$ cat config.mk
export PLATFORM = ihp-sg13g2
export DESIGN_NAME = mcpu_regfile_seq
export DESIGN_NICKNAME = d
export VERILOG_FILES = /design/src/rtl/mcpu_regfile_seq.sv
export SDC_FILE = /design/constraint.sdc
export NUM_CORES = 1
export LEC_CHECK = 0
export CORE_MARGIN = 35
export CORE_UTILIZATION = 35
export CTS_BUF_LIST = sg13g2_buf_2
export DETAILED_ROUTE_END_ITERATION = 7
export DONT_BUFFER_PORTS = 1
export SYNTH_ARGS = -nofsm -noshare
export SYNTH_HDL_FRONTEND = slang
export SYNTH_SLANG_ARGS = --single-unit
$ cat constraint.sdc
create_clock -name clk -period 2.5 [get_ports clk]
set_input_delay 0.5 -clock clk [delete_from_list [all_inputs] [get_ports clk]]
set_output_delay 0.5 -clock clk [all_outputs]
set_load 0.02 [all_outputs]
$ cat src/rtl/mcpu_regfile_seq.sv
// Register file with a small command sequencer: single-cycle loads, moves
// and add-immediate, plus a two-cycle SWAP and a multi-cycle CLEAR_ALL.
// Reads are combinational with no write bypass.
module mcpu_regfile_seq #(
  parameter int WORD_SIZE        = 8,
  parameter int OPERAND_SIZE     = 3,
  parameter int REGISTERS_NUMBER = 2 ** OPERAND_SIZE
) (
  input  logic                    clk,
  input  logic                    rst_n,
  input  logic [OPERAND_SIZE-1:0] op1,
  input  logic [OPERAND_SIZE-1:0] op2,
  input  logic [OPERAND_SIZE-1:0] op3,
  input  logic [WORD_SIZE-1:0]    datatoload,
  input  logic                    regsetwb,
  input  logic [2:0]              regsetcmd,
  output logic [WORD_SIZE-1:0]    RegOp1,
  output logic [WORD_SIZE-1:0]    alu1,
  output logic [WORD_SIZE-1:0]    alu2,
  output logic                    busy,
  output logic                    cmd_err
);

  typedef enum logic [2:0] {
    CMD_NORMAL_EX      = 3'd0,
    CMD_LOAD_FROM_DATA = 3'd1,
    CMD_MOV_INTERNAL   = 3'd2,
    CMD_SWAP           = 3'd3,
    CMD_CLEAR_ALL      = 3'd4,
    CMD_ADD_IMM        = 3'd5
  } cmd_e;

  typedef enum logic [1:0] {
    ST_IDLE  = 2'd0,
    ST_SWAP2 = 2'd1,
    ST_CLEAR = 2'd2
  } state_e;

  // One extra bit so the limit itself is representable when the array is full.
  localparam logic [OPERAND_SIZE:0]   REG_LIMIT = (OPERAND_SIZE + 1)'(REGISTERS_NUMBER);
  localparam logic [OPERAND_SIZE-1:0] CLR_LAST  = OPERAND_SIZE'(REGISTERS_NUMBER - 1);

  logic [WORD_SIZE-1:0]    regs [REGISTERS_NUMBER];
  state_e                  state_q, state_d;
  logic [WORD_SIZE-1:0]    tmp_q;
  logic [OPERAND_SIZE-1:0] swap_op1_q;
  logic [OPERAND_SIZE-1:0] clr_cnt_q;
  logic                    cmd_err_q;

  logic                    wr_en;
  logic [OPERAND_SIZE-1:0] wr_idx;
  logic [WORD_SIZE-1:0]    wr_data;
  logic                    latch_swap;
  logic                    err_d;
  logic                    ok1, ok2, ok3;

  assign ok1 = {1'b0, op1} < REG_LIMIT;
  assign ok2 = {1'b0, op2} < REG_LIMIT;
  assign ok3 = {1'b0, op3} < REG_LIMIT;

  // Combinational read ports; indices past the populated range read as zero.
  assign RegOp1 = ok1 ? regs[op1] : '0;
  assign alu1   = ok2 ? regs[op2] : '0;
  assign alu2   = ok3 ? regs[op3] : '0;

  assign busy    = (state_q != ST_IDLE);
  assign cmd_err = cmd_err_q;

  // Next-state decode and the single register write port.
  always_comb begin
    // NOTE: every signal written here gets a default first so that no path
    // leaves it unassigned, which would otherwise infer a latch.
    state_d    = state_q;
    wr_en      = 1'b0;
    wr_idx     = '0;
    wr_data    = '0;
    latch_swap = 1'b0;
    err_d      = 1'b0;
    unique case (state_q)
      ST_IDLE: begin
        if (regsetwb) begin
          case (regsetcmd)
            CMD_NORMAL_EX, CMD_LOAD_FROM_DATA: begin
              if (ok1) begin
                wr_en   = 1'b1;
                wr_idx  = op1;
                wr_data = datatoload;
              end else begin
                err_d = 1'b1;
              end
            end
            CMD_MOV_INTERNAL: begin
              if (ok1 && ok2) begin
                wr_en   = 1'b1;
                wr_idx  = op1;
                wr_data = alu1;
              end else begin
                err_d = 1'b1;
              end
            end
            CMD_ADD_IMM: begin
              if (ok1 && ok2) begin
                wr_en   = 1'b1;
                wr_idx  = op1;
                wr_data = alu1 + datatoload;  // carry out is dropped
              end else begin
                err_d = 1'b1;
              end
            end
            CMD_SWAP: begin
              // First half: reg[op2] takes reg[op1]; old reg[op2] parks in tmp.
              if (ok1 && ok2) begin
                wr_en      = 1'b1;
                wr_idx     = op2;
                wr_data    = RegOp1;
                latch_swap = 1'b1;
                state_d    = ST_SWAP2;
              end else begin
                err_d = 1'b1;
              end
            end
            CMD_CLEAR_ALL: state_d = ST_CLEAR;
            default:       err_d   = 1'b1;
          endcase
        end
      end
      ST_SWAP2: begin
        wr_en   = 1'b1;
        wr_idx  = swap_op1_q;
        wr_data = tmp_q;
        state_d = ST_IDLE;
      end
      ST_CLEAR: begin
        wr_en   = 1'b1;
        wr_idx  = clr_cnt_q;
        wr_data = '0;
        if (clr_cnt_q == CLR_LAST) state_d = ST_IDLE;
      end
      default: state_d = ST_IDLE;
    endcase
  end

  // Sequencer state, swap scratch, clear counter and error pulse.
  always_ff @(posedge clk or negedge rst_n) begin
    // NOTE: sequential state uses non-blocking assignments so every flop
    // samples pre-edge values regardless of statement order.
    if (!rst_n) begin
      state_q    <= ST_IDLE;
      tmp_q      <= '0;
      swap_op1_q <= '0;
      clr_cnt_q  <= '0;
      cmd_err_q  <= 1'b0;
    end else begin
      state_q   <= state_d;
      cmd_err_q <= err_d;
      if (latch_swap) begin
        tmp_q      <= alu1;
        swap_op1_q <= op1;
      end
      if (state_q == ST_CLEAR) begin
        clr_cnt_q <= (clr_cnt_q == CLR_LAST) ? '0 : clr_cnt_q + 1'b1;
      end
    end
  end

  // Register array storage with its single write port.
  always_ff @(posedge clk or negedge rst_n) begin
    // NOTE: the array is built from flops, not RAM, because reset must clear
    // every entry at once without waiting for the clock.
    if (!rst_n) begin
      for (int i = 0; i < REGISTERS_NUMBER; i++) regs[i] <= '0;
    end else if (wr_en) begin
      regs[wr_idx] <= wr_data;
    end
  end

endmodule
**Yosys cells after proc, flatten, opt, wreduce, memory -nomap -nowiden**

Cells that the tools add are included.

- Register bits: 81
- Output and inout port bits: 26
- Logic and storage cells: 77

- $add $sub $neg: 2
- $lt $le $gt $ge: 5
- Equality and inequality tests: 11
- Muxes and demuxes: 32
- Bitwise operators: 4
- Reduce and logical (&&, ||, !) cells: 10

Operators with widths:

| operator | number |
|---|---|
| $bmux 8 s3 | 3 |
| $bwmux 64 | 1 |
| $mux 8 | 8 |
| $pmux 8 s4 | 1 |
| $demux 8 s3 | 1 |
| $ge 4x4->1 const B | 4 |
| $not 3->4 | 4 |
| $pmux 8 s2 | 1 |
| $eq 3x3->1 const B | 3 |
| $pmux 3 s3 | 1 |
| $add 8x8->8 | 1 |
| $mux 1 | 8 |
| $pmux 2 s2 | 2 |
| $eq 3x2->1 const B | 2 |
| $mux 3 | 2 |
| $pmux 3 s2 | 1 |
| $reduce_or 6->1 | 1 |
| $reduce_or 5->1 | 1 |
| $lt 4x1->1 const B | 1 |
| $mux 2 | 2 |
| $ne 2x2->1 const B | 2 |
| $reduce_or 2->1 | 2 |
| $reduce_or 4->1 | 1 |
| $add 3x1->3 const B | 1 |
| 10 further kinds | 10 |

**Longest topological paths before layout**

Gate-level depths: netlist (run 1).

- Depth in word-level cells: 11
- Depth in mapped cells: 12

**Worst setup path after synthesis (run 1)**

OpenSTA, ideal clock, no wires.

- Path kind: in2out
- Start point: input op3[2]
- End point: output alu2[0]
- Arrival time: 1598 ps
- Data required time: 2000 ps
- Setup slack: 402 ps
- Stages on the path: 4
- Path buffers: 2
- Cell sequence: buf_1 -> buf_1 -> mux4_1 -> mux2_1

- Longest elaborated chain between the ends: 4

RTL lines:

| what | line | source |
|---|---|---|
| start, declared | 13 | `input logic [OPERAND_SIZE-1:0] op3,` |
| $not 3->4 (not written as such) | 64 | `assign alu2 = ok3 ? regs[op3] : '0;` |
| $bmux 8 s3 | 64 |  |
| $mux 8 (not written as such) (2 in series) | 64 |  |
| end, declared | 19 | `output logic [WORD_SIZE-1:0] alu2,` |

No other way between the ends. The select of a mux whose other input is x is not followed.

**Worst setup path in the final report (run 1)**

- Start point: register state_q[1]
- End point: register regs[30] (netlist name)

- Longest elaborated chain between the ends: 8
- Elaborated cells between the ends (all ways): 14

RTL lines:

| what | line | source |
|---|---|---|
| start, declared | 44 | `state_e state_q, state_d;` |
| start signal, assigned | 154 | `state_q <= state_d;` |
| $eq 2x2->1, or another cell as far along | 79 | `unique case (state_q)` |
| $pmux 3 s3 | 79 |  |
| $not 3->4 (not written as such) | 173 | `regs[wr_idx] <= wr_data;` |
| $ge 4x4->1 (not written as such) or $lt 4x1->1 (tied branches) | 173 |  |
| $logic_and 1x1->1 (not written as such) | 173 |  |
| $mux 8 (not written as such) | 173 |  |
| $demux 8 s3 | 173 |  |
| $bwmux 64 | 173 |  |
| end signal, assigned by index | 173 |  |
| end, declared | 43 | `logic [WORD_SIZE-1:0] regs [REGISTERS_NUMBER];` |

Several ways; a longest one is shown, not always the timed one.
A chain may end at the register's enable or synchronous reset.

==> results of run 1 <==
==> synth_stat cells, drive strengths merged, types with 11 or more instances <==
cell / n
mux2: 94
buf: 58
nor2: 19
nor2b: 14
mux4: 48
nand2b: 11
nand4: 24
a21oi: 14
o21ai: 24
a22oi: 18
dfrbpq: 81
nand3: 13
nor3: 15
inv: 11
nand2: 35
==> where the power goes <==
part           switching (mW)  total [mW]  internal, mW
Sequential              0.324        2.76          2.44
Combinational           0.824        1.68         0.857
Clock                   0.325       0.477         0.151
Total                    1.47        4.92          3.45
==> state kept, by name, summed over array words and instances (netlist names) <==
register and count:
clr_cnt_q 3, cmd_err 1, regs 64, state_q 2, swap_op1_q 3, tmp_q 8
==> per-layer routing <==
layer   up-vias  GRT usage, %
Metal1     2021             -
Metal2     2172         12.72
Metal3      214         8.993
Metal4       13        0.3236
Metal5        -             0
==> metrics by stage <==
| stage | utilization (%) | hold slack (ns) | instance area (µm²) |
|---|---|---|---|
| 6_report | 35.55 | 0.2267 | 10160 |
| 5_1_grt | 35.55 | 0.1972 | 10160 |
| 4_1_cts | 35.55 | 0.2378 | 10160 |
| 3_5_place_dp | 34.73 | 0.2961 | 9925 |
| 3_3_place_gp | 34.73 | 0.2857 | 9925 |
| 2_1_floorplan | - | 0.2705 | 10370 |
==> cell type report <==
type,count,area [µm²]
clock buffer,17,154.2
clock inverter,15,81.65
fill,1771,18420
inverter,11,63.50
multi-input combinational,367,5708
sequential,81,3968
timing repair buffer,24,185.1
==> worst max-delay path by stage <==
stage | end | depth (start not counted)
CTS | regs[21] | 8
global placement | regs[38] | 9
finish | regs[30] | 9
global route | regs[30] | 9
floorplan | alu2[0] | 4
detailed placement | regs[7] | 8
==> kinds of logic (layout without fill, tap and decap cells) <==
| logic type | Yosys count | count (layout) | share of synthesized area (%) |
|---|---|---|---|
| multiplexers | 142 | 142 | 34.09 |
| buffers and inverters | 69 | 67 | 6.685 |
| XOR/XNOR | 11 | 11 | 1.540 |
| AND/OR/NAND/NOR | 150 | 150 | 13.09 |
| AO/OA/AOI/OAI | 64 | 64 | 6.328 |
| flip-flops | 81 | 81 | 38.27 |
==> metrics.md, run 1 <==
| Metric | Value |
|---|---|
| Top post-synthesis cells by area | `dfrbpq_1 38%, mux4_1 18%, mux2_1 16%` |
| Final min period | `2.169 ns` |
| Leading cell types in the layout, fill and taps excluded | `94 x mux2_1, 81 x dfrbpq_1, 48 x mux4_1, 34 x nand2_1` |
| Worst-path clk slew | `0.09 ns` |
| First-pass GRT wire length | `35.07 mm` |
| Share of cells above drive strength 1 | `5.243%` |
| Syn nets | `540` |
| Num Clock Sinks | `81` |
| Leak | `1198 nW` |
| CP most frequent cell | `nand4_1` |
| Drt pass-1 iters | `5` |
| Die Width | `242.1 µm` |
| Root buf cell | `buf_2` |
| Max Slew Vio Count | `0` |
| Max-slew headroom | `80.66%` |
| Worst r2r dst | `regs[30]` |
| DRT Metal2 WL | `11.32 mm` |
| Worst VDD drop | `3.803 mV` |
| Final worst setup slack | `0.3310 ns` |
| R2R Setup Slk | `0.33 ns` |
| Via/cell ratio | `8.583` |
| Largest area contributor in the synthesized netlist | `dfrbpq_1` |
| Max-cap violations | `0` |
| Crit-path leading delay family | `simple AND/OR/NAND/NOR gates` |
| Register bit total from synthesis | `81` |
| Yosys cell types | `36` |
| Synth Warn # | `1` |
| Syn_area_per_cell | `20.06 µm²` |
| Port buffer count | `0` |
| CTS Hold Buffers Added | `0` |
| Min-delay worst type | `primary input to async pin` |
| GRT Residual Overflow | `0` |
| Largest net degree at the start of global routing | `82` |
| Failing checks | `max-fanout violations` |
| Crit-path max FO | `8` |
| Required @ worst endpoint | `2.74 ns` |
| Critical R2R Launch | `state_q[1]` |
| H-tree depth | `4` |
| Seq/Total Area, Yosys | `38.27%` |
| Crit share post-route | `86.76%` |
| Slowest cell on the critical path | `a221oi_1` |
| Commonest non-fill, non-tap cell in the layout | `mux2_1` |
| Critical Path Start | `state_q[1]` |
| Status | `finished, violations left` |
| Final setup viols | `0` |
| # diodes | `0` |
| RSZ-0062 raised after global routing | `no` |
| Core area | `28580 µm²` |
| Clock Skews | `0.02591 ns` |
| DR vias | `4420` |
| Cts bufs inserted | `17` |
| Critical path capture point type | `flip-flop` |
| Initial DRC count | `278` |
| CP Buf/Inv Count | `2` |
| Worst Reg2Reg Path Length in Cells | `9` |
| Metal3 routed WL | `11.22 mm` |
| Top sig layer | `Metal5` |
| Fmax | `461.0 MHz` |
| Final WL | `24.01 mm` |
| Io pins | `49` |
| Metal4 WL | `1.394 mm` |
| Cells along the critical path | `nor2_2, inv_1, nor3_1, a221oi_1, nor2b_1, nand2_1, inv_2, nand4_1, nand4_1` |
| Share of the synthesized area in the top cell type | `38.27%` |
| Initial core utilization | `36.28%` |
| Gpl congestion | `0.5094` |
| Mapped Cells | `517` |
| Setup_tns | `0 ns` |
| Post_cts resized | `0` |
| Final non-filler cell total | `515` |
| NumNets Final | `525` |
| Post-place setup slack | `0.2038 ns` |
| Crit path kind | `flip-flop to flip-flop` |
| Vias in the first global route | `4315` |
| Number of antenna violations at the first check in global routing | `0` |
| Clock buffer depth | `2` |
| Post-route ant nets | `0` |
| Post-CTS setup buffer count | `0` |
| Final Hold Vio Count | `0` |
| Latest clock arrival within the worst-skew pair | `0.38 ns` |
| Crit-path max cell delay | `0.45 ns` |
| Total GRT Usage | `5.409%` |
| Crit path arrival time | `2.41 ns` |
| Residual DRC count | `0` |
| Die area | `58620 µm²` |
| Die height | `242.1 µm` |
| Ys flop type | `dfrbpq_1` |
| Avg WL per Cell | `46.62 µm` |
| Pwr dens | `484.3 nW/µm²` |
| CTS tree | `done` |
| Cells after DPL | `483` |
| Site Rows | `44` |
| Worst-margin pin slew | `0.4849 ns` |
| Tot Pwr | `4.921 mW` |
| CP startpoint kind | `flip-flop` |
| Area delta synth->final | `-2.013%` |
| N_taps | `0` |
| Netlist area before placement | `10370 µm²` |
| Final HPWL DP | `17.47 mm` |
| Max-fanout violation count | `1` |
Note: power is estimated with default switching activity, not from simulation.
==> inputs of run 2 (changes only) <==
CORE_ASPECT_RATIO = 1.2   (was default)
==> run 2 against run 1 <==
Compared with the run above:
- the run still ends with max-fanout violations unresolved
- cell area is essentially flat
- fmax grew 2.7%
- worst hold slack gained 0.020 ns
- clock-buffer cell count is the same
- die area grew 0.17%
- sequential share of layout area is essentially flat
- register-to-register slack gained 0.06 ns
- power shrank 0.23%
- cell count grew 0.19%
- clock power is essentially flat
==> metrics.md, run 2 (synthesis results as in run 1) <==
| Metric | Value |
|---|---|
| Commonest non-fill, non-tap cell in the layout | `mux2_1` |
| Register Area | `3968 µm²` |
| Worst-path clk slew | `0.08 ns` |
| GRT Residual Overflow | `0` |
| Die height | `258.6 µm` |
| Biggest register | `regs` |
| Post-CTS setup buffer count | `0` |
| First-pass GRT wire length | `34.99 mm` |
| RSZ-0062 raised after global routing | `no` |
| Multi-input gate area | `5708 µm²` |
| CTS Hold Buffers Added | `0` |
| Final HPWL DP | `17.47 mm` |
| Max-cap violations | `0` |
| Die Width | `227.1 µm` |
| # diodes | `0` |
| Vias in the first global route | `4284` |
| Final Hold Vio Count | `0` |
| Worst-margin pin slew | `0.5083 ns` |
| Final setup viols | `0` |
| Min-delay worst type | `primary input to flip-flop` |
| Post_cts resized | `0` |
| Cts bufs inserted | `17` |
| Biggest registers after layout | `regs x64, tmp_q x8` |
| Residual DRC count | `0` |
| Grt Metal4 use | `0.4959%` |
| Cells after DPL | `484` |
| FILL cells | `1817` |
| Metal2 Track Usage GR | `14.00%` |
| Die area | `58720 µm²` |
| DR vias | `4493` |
| Initial DRC count | `362` |
| Number of flip-flops in the largest register | `64` |
| H-tree depth | `4` |
| Clock buffer depth | `2` |
| Final min period | `2.112 ns` |
| Latest clock arrival within the worst-skew pair | `0.35 ns` |
| CTS tree | `done` |
| Crit-path max FO | `8` |
| Crit path kind | `flip-flop to flip-flop` |
| Port buffer count | `0` |
| Worst VDD drop | `7.637 mV` |
| Required @ worst endpoint | `2.73 ns` |
| Max-slew headroom | `79.73%` |
| Clock Skews | `0.01981 ns` |
| Leak | `1226 nW` |
| Final non-filler cell total | `516` |
| Initial core utilization | `35.67%` |
| NumNets Final | `526` |
| Pwr dens | `483.0 nW/µm²` |
| Status | `finished, violations left` |
| GRT Metal3 Usage | `7.701%` |
| Area delta synth->final | `-1.960%` |
| Tot Pwr | `4.910 mW` |
| Share of cells above drive strength 1 | `5.620%` |
| Crit share post-route | `84.48%` |
| Number of antenna violations at the first check in global routing | `0` |
| Max Slew Vio Count | `0` |
| Num Clock Sinks | `81` |
| Critical path capture point type | `flip-flop` |
| Gr busiest metal | `Metal2` |
| CP startpoint kind | `flip-flop` |
| Fmax | `473.5 MHz` |
| Largest net degree at the start of global routing | `82` |
| Gpl congestion | `0.4821` |
| Setup_tns | `0 ns` |
| Core area | `29070 µm²` |
| Leading cell types in the layout, fill and taps excluded | `94 x mux2_1, 81 x dfrbpq_1, 48 x mux4_1, 34 x nand2_1` |
| Final WL | `23.90 mm` |
| Root buf cell | `buf_2` |
| Via/cell ratio | `8.707` |
| N_taps | `0` |
| Failing checks | `max-fanout violations` |
| Post-route ant nets | `0` |
| Crit path arrival time | `2.34 ns` |
| Max-fanout violation count | `1` |
| Site Rows | `49` |
| Io pins | `49` |
| Drt pass-1 iters | `5` |
| Total GRT Usage | `5.366%` |
| Avg WL per Cell | `46.31 µm` |
run 2: stage by stage:
| stage | cell area [µm²] | hold slack, ns | utilization (%) | setup slack (ns) |
|---|---|---|---|---|
| final | 10170 | 0.2471 | 34.97 | 0.3881 |
| after floorplan | 10370 | 0.2705 | - | 0.4018 |
| after global routing | 10170 | 0.2041 | 34.97 | 0.2828 |
| after CTS | 10170 | 0.2473 | 34.97 | 0.4839 |
| after detailed placement | 9930 | 0.2855 | 34.16 | 0.1964 |
| after global placement | 9930 | 0.2898 | 34.16 | 0.2616 |
run 2: worst paths after layout:
path                                    from      endpoint  slack (ns)  cells after the start
worst max-delay path                 regs[9]      regs[46]        0.39                      8
min in group asynchronous              rst_n      regs[22]        0.26                      0
worst max register to register       regs[9]      regs[46]        0.39                      8
worst min register to register  clr_cnt_q[2]  clr_cnt_q[2]        0.31                      1
worst min-delay path            regsetcmd[1]       cmd_err        0.25                      2
max in group asynchronous              rst_n       regs[1]        2.19                      0
run 2: critical path: stages (launching register included):
cell and delay [ns]:
dfrbpq_1 0.25, mux4_1 0.19, mux2_1 0.15, nand3_1 0.21, a221oi_1 0.36, nor3_2 0.10, o21ai_1 0.42, nand4_1 0.23
nand4_1 0.08
run 2: cell type report:
| class | instances | share of cell area, % |
|---|---|---|
| timing repair buffer | 25 | 1.874 |
| inverter | 11 | 0.6247 |
| sequential | 81 | 39.03 |
| clock inverter | 15 | 0.8031 |
| multi-input combinational | 367 | 56.15 |
| clock buffer | 17 | 1.517 |
run 2: report_power, final:
part           switching, mW  internal, mW
Combinational          0.811         0.853
Sequential             0.327          2.44
Clock                  0.327         0.151
Total                   1.47          3.44
run 2: routing by layer:
metal   wire [µm]  up-vias
Metal5         26        -
Metal2      12340     2229
Metal1          -     2019
Metal3       9793      240
Metal4       1739        5
